## src/rtl/ins_fetch.sv

```systemverilog
// rtl/ins_fetch.sv - instruction fetch stage: PC, synchronous imem read, stall/redirect/HALT
//
// Ports:
//   i_clk, i_rst_n            clock, asynchronous active-low reset
//   i_stall                   downstream not ready; freeze the fetch stage
//   i_redirect_valid/_pc      branch/call taken; restart fetch at word-aligned target
//   i_resume                  leave HALTED and continue after the HALT
//   o_imem_en, o_imem_addr    read request to synchronous instruction memory
//   i_imem_rdata              read data, one cycle after enable, held while idle
//   o_ins_out, o_ins_valid    registered instruction to decoder
//   o_pc_out, o_npc_out       PC of o_ins_out and its sequential successor
//   o_halted                  stage is in HALTED
//   o_misalign_err            sticky: misaligned redirect target seen
module ins_fetch #(
  parameter logic [31:0] RESET_PC = 32'h0000_0000,
  parameter logic [31:0] PC_INC   = 32'd4
) (
  input  logic        i_clk,
  input  logic        i_rst_n,
  input  logic        i_stall,
  input  logic        i_redirect_valid,
  input  logic [31:0] i_redirect_pc,
  input  logic        i_resume,
  output logic        o_imem_en,
  output logic [31:0] o_imem_addr,
  input  logic [31:0] i_imem_rdata,
  output logic [31:0] o_ins_out,
  output logic        o_ins_valid,
  output logic [31:0] o_pc_out,
  output logic [31:0] o_npc_out,
  output logic        o_halted,
  output logic        o_misalign_err
);

  localparam logic [31:0] NOP     = 32'h9400_0000;
  localparam logic [5:0]  HALT_OP = 6'b100100;

  typedef enum logic [1:0] {S_IDLE, S_RUN, S_HALTED} state_t;

  state_t      r_state;
  state_t      w_state_nxt;
  logic [31:0] r_pc_q;
  logic        r_inflight;
  logic [31:0] r_inflight_pc;
  logic [31:0] r_ins_out;
  logic        r_ins_valid;
  logic [31:0] r_pc_out;
  logic        r_misalign_err;

  // Fetch advances only in RUN with no stall and no redirect; this is also the
  // memory enable, so a stalled read leaves rdata untouched for later capture.
  logic w_advance;
  logic w_halt_cap;

  assign w_advance  = (r_state == S_RUN) && !i_stall && !i_redirect_valid;
  assign w_halt_cap = w_advance && r_inflight && (i_imem_rdata[31:26] == HALT_OP);

  // State register
  always_ff @(posedge i_clk or negedge i_rst_n) begin
    if (!i_rst_n) r_state <= S_IDLE;
    else          r_state <= w_state_nxt;
  end

  // Next-state logic; redirect beats everything, including a HALT capture
  always_comb begin
    w_state_nxt = r_state;
    if (i_redirect_valid) begin
      w_state_nxt = S_RUN;
    end else begin
      case (r_state)
        S_IDLE:   w_state_nxt = S_RUN;
        S_RUN:    if (w_halt_cap) w_state_nxt = S_HALTED;
        S_HALTED: if (i_resume) w_state_nxt = S_RUN;
        default:  w_state_nxt = S_IDLE;
      endcase
    end
  end

  // Output logic
  always_comb begin
    o_imem_en = w_advance;
    o_halted  = (r_state == S_HALTED);
  end

  // Datapath
  always_ff @(posedge i_clk or negedge i_rst_n) begin
    if (!i_rst_n) begin
      r_pc_q         <= RESET_PC;
      r_inflight     <= 1'b0;
      r_inflight_pc  <= 32'h0;
      r_ins_out      <= NOP;
      r_ins_valid    <= 1'b0;
      r_pc_out       <= 32'h0;
      r_misalign_err <= 1'b0;
    end else if (i_redirect_valid) begin
      // The word in flight belongs to the old path and is dropped.
      r_pc_q         <= {i_redirect_pc[31:2], 2'b00};
      r_inflight     <= 1'b0;
      r_ins_out      <= NOP;
      r_ins_valid    <= 1'b0;
      r_misalign_err <= r_misalign_err | (i_redirect_pc[1:0] != 2'b00);
    end else if (w_advance) begin
      if (r_inflight) begin
        r_ins_out   <= i_imem_rdata;
        r_pc_out    <= r_inflight_pc;
        r_ins_valid <= 1'b1;
      end else begin
        r_ins_out   <= NOP;
        r_ins_valid <= 1'b0;
      end
      if (w_halt_cap) begin
        // Discard the fetch issued this cycle; resume restarts right after the HALT.
        r_inflight <= 1'b0;
        r_pc_q     <= r_inflight_pc + PC_INC;
      end else begin
        r_inflight    <= 1'b1;
        r_inflight_pc <= r_pc_q;
        r_pc_q        <= r_pc_q + PC_INC;
      end
    end else if (r_state == S_HALTED) begin
      r_ins_out   <= NOP;
      r_ins_valid <= 1'b0;
    end
  end

  assign o_imem_addr    = r_pc_q;
  assign o_ins_out      = r_ins_out;
  assign o_ins_valid    = r_ins_valid;
  assign o_pc_out       = r_pc_out;
  assign o_npc_out      = r_pc_out + PC_INC;
  assign o_misalign_err = r_misalign_err;

endmodule
```

## config.mk

```make
export PLATFORM = asap7
export DESIGN_NAME = ins_fetch
export DESIGN_NICKNAME = d
export VERILOG_FILES = /design/src/rtl/ins_fetch.sv
export SDC_FILE = /design/constraint.sdc
export NUM_CORES = 1
export LEC_CHECK = 0
export ABC_AREA = 1
export BUFFER_PORTS_ARGS = -buffer_cell BUFx2_ASAP7_75t_R
export CORE_UTILIZATION = 45
export CORNER = TC
export DETAILED_ROUTE_END_ITERATION = 12
export PLACE_DENSITY = 0.81
export SLEW_MARGIN = 40
export SYNTH_ARGS = -nofsm -noshare
export SYNTH_HDL_FRONTEND = slang
export SYNTH_SLANG_ARGS = --single-unit
```

## constraint.sdc

```tcl
# times in ps, capacitances in fF
create_clock -name i_clk -period 430 [get_ports i_clk]
set_clock_uncertainty 20 [all_clocks]
set_input_delay 21.5 -clock i_clk [delete_from_list [all_inputs] [get_ports i_clk]]
set_output_delay 21.5 -clock i_clk [all_outputs]
set_load 1 [all_outputs]
```

==> impl_metrics.prom, run 1 <==
# TYPE chip_impl_metric gauge
chip_impl_metric{name="clk_latency",unit="ps"} 87
chip_impl_metric{name="max_clock_freq",unit="MHz"} 2266
chip_impl_metric{name="total_leakage_power",unit="nW"} 132.9
chip_impl_metric{name="port_buffers",unit=""} 200
chip_impl_info{name="hold_path.startpoint",value="i_redirect_pc[22]"} 1
chip_impl_metric{name="die_x",unit="um"} 18.61
chip_impl_info{name="cts_tree",value="built"} 1
chip_impl_metric{name="final_nets",unit=""} 1624
chip_impl_metric{name="gr-usage-m4",unit="%"} 3.455
chip_impl_info{name="grt_most_used_layer",value="M2"} 1
chip_impl_metric{name="ff_to_ff_setup_slack",unit="ps"} -8
chip_impl_info{name="final_common_cell",value="BUFx2"} 1
chip_impl_metric{name="cts_buffers",unit=""} 17
chip_impl_info{name="mostFrequentLayoutCells",value="BUFx2 (452), INVx1 (145), OAI21x1 (140)"} 1
chip_impl_metric{name="fin_crit",unit="ps"} 441.2
chip_impl_metric{name="whs_path_depth",unit=""} 7
chip_impl_metric{name="fin_ws",unit="ps"} -11.22
chip_impl_metric{name="rows",unit=""} 61
chip_impl_metric{name="remaining_drc_errors",unit=""} 0
chip_impl_metric{name="synth_sequential_area_ratio",unit="%"} 40.61
chip_impl_metric{name="grt_pass1_wl",unit="um"} 5334
chip_impl_metric{name="grt_util_all_layers",unit="%"} 12.10
chip_impl_metric{name="synth_seq_cells",unit=""} 133
chip_impl_metric{name="initial_core_util",unit="%"} 45.47
chip_impl_metric{name="core_area",unit="sq um"} 273.0
chip_impl_metric{name="layout.cells.non_filler",unit=""} 1690
chip_impl_metric{name="h-tree-depth",unit=""} 4
chip_impl_info{name="cp_startpoint",value="o_pc_out[3]$_DFFE_PN0P_"} 1
chip_impl_metric{name="syn-mean-instance-area",unit="sq um"} 0.1354
chip_impl_metric{name="synthCells",unit=""} 917
chip_impl_metric{name="detail_route.wirelength",unit="um"} 3738
chip_impl_metric{name="num_antenna_cells",unit=""} 0
chip_impl_metric{name="cellPowerDensity",unit="nW/um^2"} 6784
chip_impl_metric{name="die_h",unit="um"} 18.61
chip_impl_metric{name="ir_worst_vdd",unit="mV"} 3.813
chip_impl_metric{name="number_of_vias_per_cell_after_detailed_routing",unit=""} 6.783
chip_impl_metric{name="syn-cell-area",unit="sq um"} 124.1
chip_impl_metric{name="cp_data_required_time",unit="ps"} 389
chip_impl_info{name="reg2reg_to",value="o_imem_addr[15]$_DFFE_PN0P_"} 1
chip_impl_metric{name="first_global_vias",unit=""} 10350
chip_impl_metric{name="clk_path_buf_depth",unit=""} 2
chip_impl_info{name="hp-class",value="in2reg"} 1
chip_impl_metric{name="drt_iter0_markers",unit=""} 241
chip_impl_info{name="violations",value="setup timing"} 1
chip_impl_metric{name="final_layout_size_suffix_gt1_share",unit="%"} 42.41
chip_impl_metric{name="place_ws",unit="ps"} 15.87
chip_impl_metric{name="timing.critical_path.fanout_max",unit=""} 7
chip_impl_metric{name="transition_at_the_pin_with_the_smallest_max_transition_slack",unit="ps"} 185.3
chip_impl_metric{name="hold_viol_final",unit=""} 0
chip_impl_metric{name="antenna_left",unit=""} 0
chip_impl_info{name="worstHoldEndpoint",value="o_imem_addr[22]$_DFFE_PN0P_"} 1
chip_impl_metric{name="grt_max_degree",unit=""} 55
chip_impl_metric{name="maxCapViolations",unit=""} 0
chip_impl_metric{name="m3_usage",unit="%"} 25.22
chip_impl_metric{name="synth_top_cell_area_share",unit="%"} 40.61
chip_impl_metric{name="place_congestion",unit=""} 0.6182
chip_impl_metric{name="setup_viol_count_final",unit=""} 15
chip_impl_info{name="setup_crit_start_kind",value="register"} 1
chip_impl_metric{name="place.detailed.hpwl",unit="um"} 2296
chip_impl_metric{name="layout-area-overhead-vs-synth",unit="%"} 42.22
chip_impl_info{name="status",value="finished with violations"} 1
chip_impl_metric{name="global_route_total_overflow",unit=""} 0
chip_impl_info{name="criticalPathCategory",value="reg2out"} 1
chip_impl_metric{name="use_m2",unit="%"} 25.99
chip_impl_metric{name="arrival",unit="ps"} 400
chip_impl_metric{name="placed_cells_incl_taps",unit=""} 1347
chip_impl_info{name="synthTopCellsByArea",value="DFFASRHQNx1 (41%), OAI21x1 (13%), NOR2x1 (8.6%), INVx1 (5.1%), NAND2x1 (5.1%)"} 1
chip_impl_metric{name="ioPinCount",unit=""} 201
chip_impl_info{name="synth_largest_area_cell",value="DFFASRHQNx1"} 1
chip_impl_info{name="setup.worst_path.end_class",value="output pin"} 1
chip_impl_metric{name="reg2regPathDepth",unit=""} 15
chip_impl_metric{name="totalPowerFinal",unit="mW"} 1.198
chip_impl_metric{name="die_area",unit="sq um"} 346.3
chip_impl_metric{name="cts.sinks",unit=""} 133
chip_impl_metric{name="clkSlewWorstSetupHoldPaths",unit="ps"} 16
chip_impl_metric{name="slew_viol_final",unit=""} 0
chip_impl_metric{name="routedWlPerCell",unit="um"} 2.212
chip_impl_metric{name="route.vias.total",unit=""} 11460
chip_impl_info{name="unrepaired_setup_endpoints_after_global_routing",value="yes"} 1
chip_impl_metric{name="maxSlewHeadroom",unit="%"} 42.09
chip_impl_metric{name="yosysWarningCount",unit=""} 1
chip_impl_metric{name="drt_pre_antenna_iters",unit=""} 4
chip_impl_metric{name="number_of_library_cell_types_mapped_by_synthesis",unit=""} 36
chip_impl_info{name="crit-reg2reg-launch",value="r_state[1]$_DFFE_PN0P_"} 1
chip_impl_metric{name="post-route-period-util",unit="%"} 102.6
chip_impl_info{name="ctsRootBufferMaster",value="BUFx4"} 1
critical path: stages (launching register included):
cell,delay (ps)
DFFASRHQNx1,65
NOR2x1,19
AND3x1,29
AND2x2,24
NAND2x1,12
NOR2x1,16
AND2x4,23
AND3x4,31
NAND2x2,13
NOR2x2,20
AND2x2,26
NOR2x1,11
BUFx3,19
synth_stat cells, drive strengths merged:
library cell	n
INV	151
OAI21	140
NOR2	134
DFFASRHQN	133
NAND2	83
AO21	70
BUF	50
AO32	29
XOR2	21
AOI21	20
AND2	15
OAI22	15
AO22	12
OA21	12
AND3	9
NAND3	8
AND4	3
AO221	3
OA22	3
AOI22	2
NOR3	1
OA211	1
OR4	1
TIEHI	1
worst max path at each step:
stage                                        to  depth (start not counted)
floorplan                         o_npc_out[28]                         11
CTS                               o_npc_out[28]                         12
global route                      o_npc_out[28]                         12
finish                            o_npc_out[28]                         12
detailed placement  o_imem_addr[28]$_DFFE_PN0P_                         14
global placement    o_imem_addr[28]$_DFFE_PN0P_                         14
through the flow:
step / setup TNS, ps / hold slack, ps / instance area [sq um] / util, %
after global routing: -366.0 / 1.264 / 176.6 / 64.67
after detailed placement: 0 / 27.59 / 146.5 / 53.66
final: -91.99 / 3.987 / 176.6 / 64.67
after floorplan: 0 / -25.17 / 129.9 / -
after global placement: 0 / 27.19 / 146.5 / 53.66
after CTS: -110.3 / 2.264 / 171.3 / 62.73
cell families after synthesis:
kind of cell / share of synthesized area [%]
AOI/OAI and AO/OA: 27.75
and+or+nand+nor: 19.88
buffers and inverters: 9.008
DFF: 40.61
xor gates and xnor gates: 2.713
other: 0.03523
area by class of cell:
cell class / instances / area [sq um]
Clock buffer: 21 / 3.893
Multi-Input combinational cell: 582 / 63.41
Tie cell: 133 / 5.817
Fill cell: 1233 / 96.48
Inverter: 151 / 6.721
Sequential cell: 133 / 50.42
Timing Repair Buffer: 537 / 41.83
Clock inverter: 11 / 0.9185
Tap cell: 122 / 3.558
state kept, by name, summed over array words and instances, names as in the netlist:
register,count
r_inflight,1
o_misalign_err,1
o_ins_valid,1
r_state,2
o_ins_out,32
o_imem_addr,32
r_inflight_pc,32
o_pc_out,32
where the power goes:
part           switching (mW)  total [mW]  internal, mW
clock                   0.159       0.354         0.196
combinational           0.236       0.444         0.208
sequential             0.0534       0.399         0.346
repair_timing:
item,4_1_cts,5_1_grt
gates cloned,0,3
pin swaps,8,40
hold buffers,256,3
hold endpoints to repair,124,5
setup buffers,11,40
setup endpoints to repair,18,33
gates resized for setup,10,25
per-layer routing:
layer | routed length [um] | up-vias
M5 | 233 | 0
M7 | 0 | -
M1 | - | 4129
M6 | 0 | 0
M2 | 1107 | 5979
M4 | 506 | 218
M3 | 1891 | 1137
No activity file was read; power rests on OpenSTA's default activity.
==> inputs of run 2 (changes only) <==
--- a/config.mk
+++ b/config.mk
@@ -5,12 +5,11 @@
 export SDC_FILE = /design/constraint.sdc
 export NUM_CORES = 1
 export LEC_CHECK = 0
-export ABC_AREA = 1
 export BUFFER_PORTS_ARGS = -buffer_cell BUFx2_ASAP7_75t_R
-export CORE_UTILIZATION = 45
+export CORE_UTILIZATION = 55
 export CORNER = TC
 export DETAILED_ROUTE_END_ITERATION = 12
-export PLACE_DENSITY = 0.81
+export PLACE_DENSITY = 0.94
 export SLEW_MARGIN = 40
 export SYNTH_ARGS = -nofsm -noshare
 export SYNTH_HDL_FRONTEND = slang
==> run 2 against run 1 <==
Against the previous run:
- via count down 7.0%
- combinational power is 1% lower
- non-clock buffer count shrank 32
- the run still ends with setup timing unresolved
- sequential cell count did not move
- area after synthesis is 12% lower
- critical path type unchanged
- design area decreased by 9.0%
- clock power up 9.6%
- fmax down 22%
- first-iteration DRC count rose by 9.5%
- wire length fell by 9.0%
==> impl_metrics.prom, run 2 <==
# TYPE chip_impl_metric gauge
chip_impl_metric{name="fin_area",unit="sq um"} 160.7
chip_impl_metric{name="drt_pre_antenna_iters",unit=""} 6
chip_impl_metric{name="setup_viol_count_final",unit=""} 12
chip_impl_info{name="criticalPathCategory",value="reg2out"} 1
chip_impl_metric{name="clkSlewWorstSetupHoldPaths",unit="ps"} 19
chip_impl_metric{name="arrival",unit="ps"} 523
chip_impl_metric{name="postPlaceCellArea",unit="sq um"} 133.8
chip_impl_metric{name="core_area",unit="sq um"} 197.9
chip_impl_info{name="setup.worst_path.end_class",value="output pin"} 1
chip_impl_metric{name="cts_buffers",unit=""} 17
chip_impl_metric{name="place.detailed.hpwl",unit="um"} 1933
chip_impl_metric{name="detail_route.wirelength",unit="um"} 3402
chip_impl_metric{name="totalPowerFinal",unit="mW"} 1.246
chip_impl_info{name="synth_largest_area_cell",value="DFFASRHQNx1"} 1
chip_impl_metric{name="hold_slack",unit="ps"} 2.788
chip_impl_metric{name="cts.sinks",unit=""} 133
chip_impl_metric{name="remaining_drc_errors",unit=""} 0
chip_impl_info{name="synth_top_flop_cell",value="DFFASRHQNx1"} 1
chip_impl_metric{name="slew_viol_final",unit=""} 0
chip_impl_info{name="unrepaired_setup_endpoints_after_global_routing",value="yes"} 1
chip_impl_metric{name="port_buffers",unit=""} 200
chip_impl_info{name="status",value="finished with violations"} 1
chip_impl_info{name="timing.critical_path.slowest_stage_cell",value="DFFASRHQNx1"} 1
chip_impl_metric{name="syn-mean-instance-area",unit="sq um"} 0.1404
chip_impl_metric{name="timing.critical_path.fanout_max",unit=""} 4
chip_impl_metric{name="grt_pass1_wl",unit="um"} 5139
chip_impl_metric{name="layout-area-overhead-vs-synth",unit="%"} 46.55
chip_impl_metric{name="initial_core_util",unit="%"} 55.43
chip_impl_info{name="violations",value="setup timing"} 1
chip_impl_metric{name="whs_path_depth",unit=""} 6
chip_impl_metric{name="route.vias.total",unit=""} 10660
chip_impl_metric{name="wl_m3",unit="um"} 1776
chip_impl_metric{name="final_nets",unit=""} 1457
chip_impl_metric{name="synth_top_cell_area_share",unit="%"} 45.97
chip_impl_metric{name="final.setup.tns",unit="ps"} -976.0
chip_impl_metric{name="hold_viol_final",unit=""} 0
chip_impl_metric{name="number_of_library_cell_types_mapped_by_synthesis",unit=""} 31
chip_impl_metric{name="yosysWarningCount",unit=""} 1
chip_impl_metric{name="grt_max_degree",unit=""} 66
chip_impl_metric{name="transition_at_the_pin_with_the_smallest_max_transition_slack",unit="ps"} 174.6
chip_impl_metric{name="timing.critical_path.buf_inv",unit=""} 1
chip_impl_metric{name="m4_wirelength",unit="um"} 535
chip_impl_metric{name="grt_util_all_layers",unit="%"} 15.46
chip_impl_metric{name="layout.cells.non_filler",unit=""} 1505
chip_impl_info{name="crit_path_cell_trace",value="OR5x1, OR5x1, OR4x1, OR4x1, OR5x1, OR3x1, OR4x1, XNOR2x1, BUFx3"} 1
chip_impl_metric{name="ioPinCount",unit=""} 201
chip_impl_metric{name="crit_cells",unit=""} 9
chip_impl_metric{name="ffs_w_async_s_r_synth",unit="%"} 100.0
chip_impl_metric{name="ir_worst_vdd",unit="mV"} 3.502
chip_impl_info{name="ctsRootBufferMaster",value="BUFx4"} 1
chip_impl_metric{name="fin_crit",unit="ps"} 564.2
chip_impl_metric{name="crit_path_max_incr_delay",unit="ps"} 62
chip_impl_metric{name="maxSlewHeadroom",unit="%"} 45.44
chip_impl_metric{name="number_of_vias_per_cell_after_detailed_routing",unit=""} 7.085
chip_impl_metric{name="h-tree-depth",unit=""} 4
chip_impl_metric{name="routedWlPerCell",unit="um"} 2.260
chip_impl_metric{name="die_x",unit="um"} 16.12
chip_impl_metric{name="placed_cells_incl_taps",unit=""} 1211
chip_impl_metric{name="synthCells",unit=""} 781
chip_impl_metric{name="final_layout_size_suffix_gt1_share",unit="%"} 51.82
chip_impl_metric{name="die_h",unit="um"} 16.12
chip_impl_metric{name="cp_data_required_time",unit="ps"} 389
chip_impl_metric{name="synth_sequential_area_ratio",unit="%"} 45.97
chip_impl_metric{name="maxCapViolations",unit=""} 0
chip_impl_metric{name="post-route-period-util",unit="%"} 131.2
chip_impl_metric{name="rows",unit=""} 52
chip_impl_metric{name="max_clock_freq",unit="MHz"} 1773
chip_impl_info{name="cts_tree",value="built"} 1
chip_impl_metric{name="syn-cell-area",unit="sq um"} 109.7
chip_impl_info{name="mostFrequentLayoutCells",value="BUFx2 (432), DFFASRHQNx1 (133), TIEHIx1 (133)"} 1
chip_impl_metric{name="global_route_total_overflow",unit=""} 0
chip_impl_info{name="setup_crit_start_kind",value="register"} 1
chip_impl_metric{name="fin_ws",unit="ps"} -134.2
chip_impl_metric{name="num_antenna_cells",unit=""} 0
chip_impl_metric{name="total_leakage_power",unit="nW"} 122.8
chip_impl_metric{name="drt_iter0_markers",unit=""} 264
chip_impl_metric{name="die_area",unit="sq um"} 259.9
chip_impl_info{name="final_common_cell",value="BUFx2"} 1
chip_impl_metric{name="cellPowerDensity",unit="nW/um^2"} 7750
chip_impl_info{name="yosysMostFrequentCell",value="DFFASRHQNx1"} 1
chip_impl_metric{name="utilization_of_the_core_after_routing",unit="%"} 81.23
chip_impl_metric{name="drt-m2-wl",unit="um"} 908
chip_impl_metric{name="reg2regPathDepth",unit=""} 9
chip_impl_metric{name="synth_seq_cells",unit=""} 133
chip_impl_info{name="cp_top_family",value="simple AND/OR/NAND/NOR gates"} 1
chip_impl_metric{name="place_ws",unit="ps"} -61.49
chip_impl_metric{name="first_global_vias",unit=""} 9925
chip_impl_metric{name="antenna_left",unit=""} 0
chip_impl_metric{name="place_congestion",unit=""} 0.5734
chip_impl_metric{name="clk_latency",unit="ps"} 86
chip_impl_info{name="synth.cells.most_frequent",value="DFFASRHQNx1 (133), INVx1 (114), OA21x2 (97)"} 1
chip_impl_info{name="synthTopCellsByArea",value="DFFASRHQNx1 (46%), OA21x2 (9.0%), NAND2x1 (6.9%), INVx1 (4.5%), XNOR2x2 (3.7%)"} 1
chip_impl_info{name="hp-class",value="in2reg"} 1
chip_impl_metric{name="clk_path_buf_depth",unit=""} 2
-- run 2: cell types whose count changed in the layout (fill, tap and decap cells not counted), moves of 17 or more --
cell	previous run	this run
OAI21x1	140	20
NOR2x1	118	5
OA21x2	12	97
INVx1	145	113
OR3x1	0	30
AO21x1	69	40
XNOR2x2	0	25
AND3x1	7	27
BUFx2	452	432
OR2x2	0	19
OR4x1	1	19
NAND2x1	69	86
-- run 2: power breakdown --
group | internal, mW | switching (mW) | leakage (nW)
combinational | 0.248 | 0.190 | 91.9
sequential | 0.368 | 0.0518 | 23.5
clock | 0.190 | 0.198 | 7.47
-- run 2: final timing paths --
path	startpoint	endpoint	slack, ps
min in group asynchronous	i_rst_n	o_ins_out[15]$_DFFE_PN0P_	3
max in group asynchronous	i_rst_n	o_ins_out[26]$_DFFE_PN1P_	300
max reg2reg	r_state[1]$_DFFE_PN0P_	o_imem_addr[31]$_DFFE_PN0P_	2
max	o_pc_out[6]$_DFFE_PN0P_	o_npc_out[31]	-134
min	i_redirect_pc[14]	o_imem_addr[14]$_DFFE_PN0P_	3
min reg2reg	o_ins_out[26]$_DFFE_PN1P_	o_ins_out[26]$_DFFE_PN1P_	41
-- run 2: layer usage --
metal	GRT usage, %	share of wire [%]	vias to the layer above
M3	33.69	52	1205
M6	0	0	0
M5	5.655	5.3	0
M1	-	-	3733
M4	4.830	16	202
M2	31.21	27	5523
M7	0	0	-
-- run 2: worst min-delay path: cells and delay by family --
kind                   cells  cell delay, ps
buffers and inverters      4              66
AOI/OAI and AO/OA          2              37
-- run 2: cell type report --
type	instances	area [sq um]
timing repair buffer	505	38.56
tap	104	3.033
inverter	114	5.001
fill	671	37.14
multi-input combinational	484	50.81
clock inverter	15	3.732
clock buffer	17	3.368
sequential	133	50.42
tie	133	5.817
-- run 2: cell families (layout without fill, tap and decap cells) --
kind of cell,Yosys count,count (layout),synth area share (%)
and+or+nand+nor,220,220,18.13
DFF,133,133,45.97
xor gates and xnor gates,38,38,5.570
AOI/OAI and AO/OA,226,226,22.49
buffers and inverters,163,651,7.803
other,1,133,0.03988
-- run 2: repair_timing --
item / in CTS / in global routing
pin swaps: 13 / 2
endpoints found under the setup margin: 15 / 30
setup buffers: 8 / 3
gates resized for setup: 17 / 8
hold buffers: 249 / 2
endpoints found under the hold margin: 146 / 2
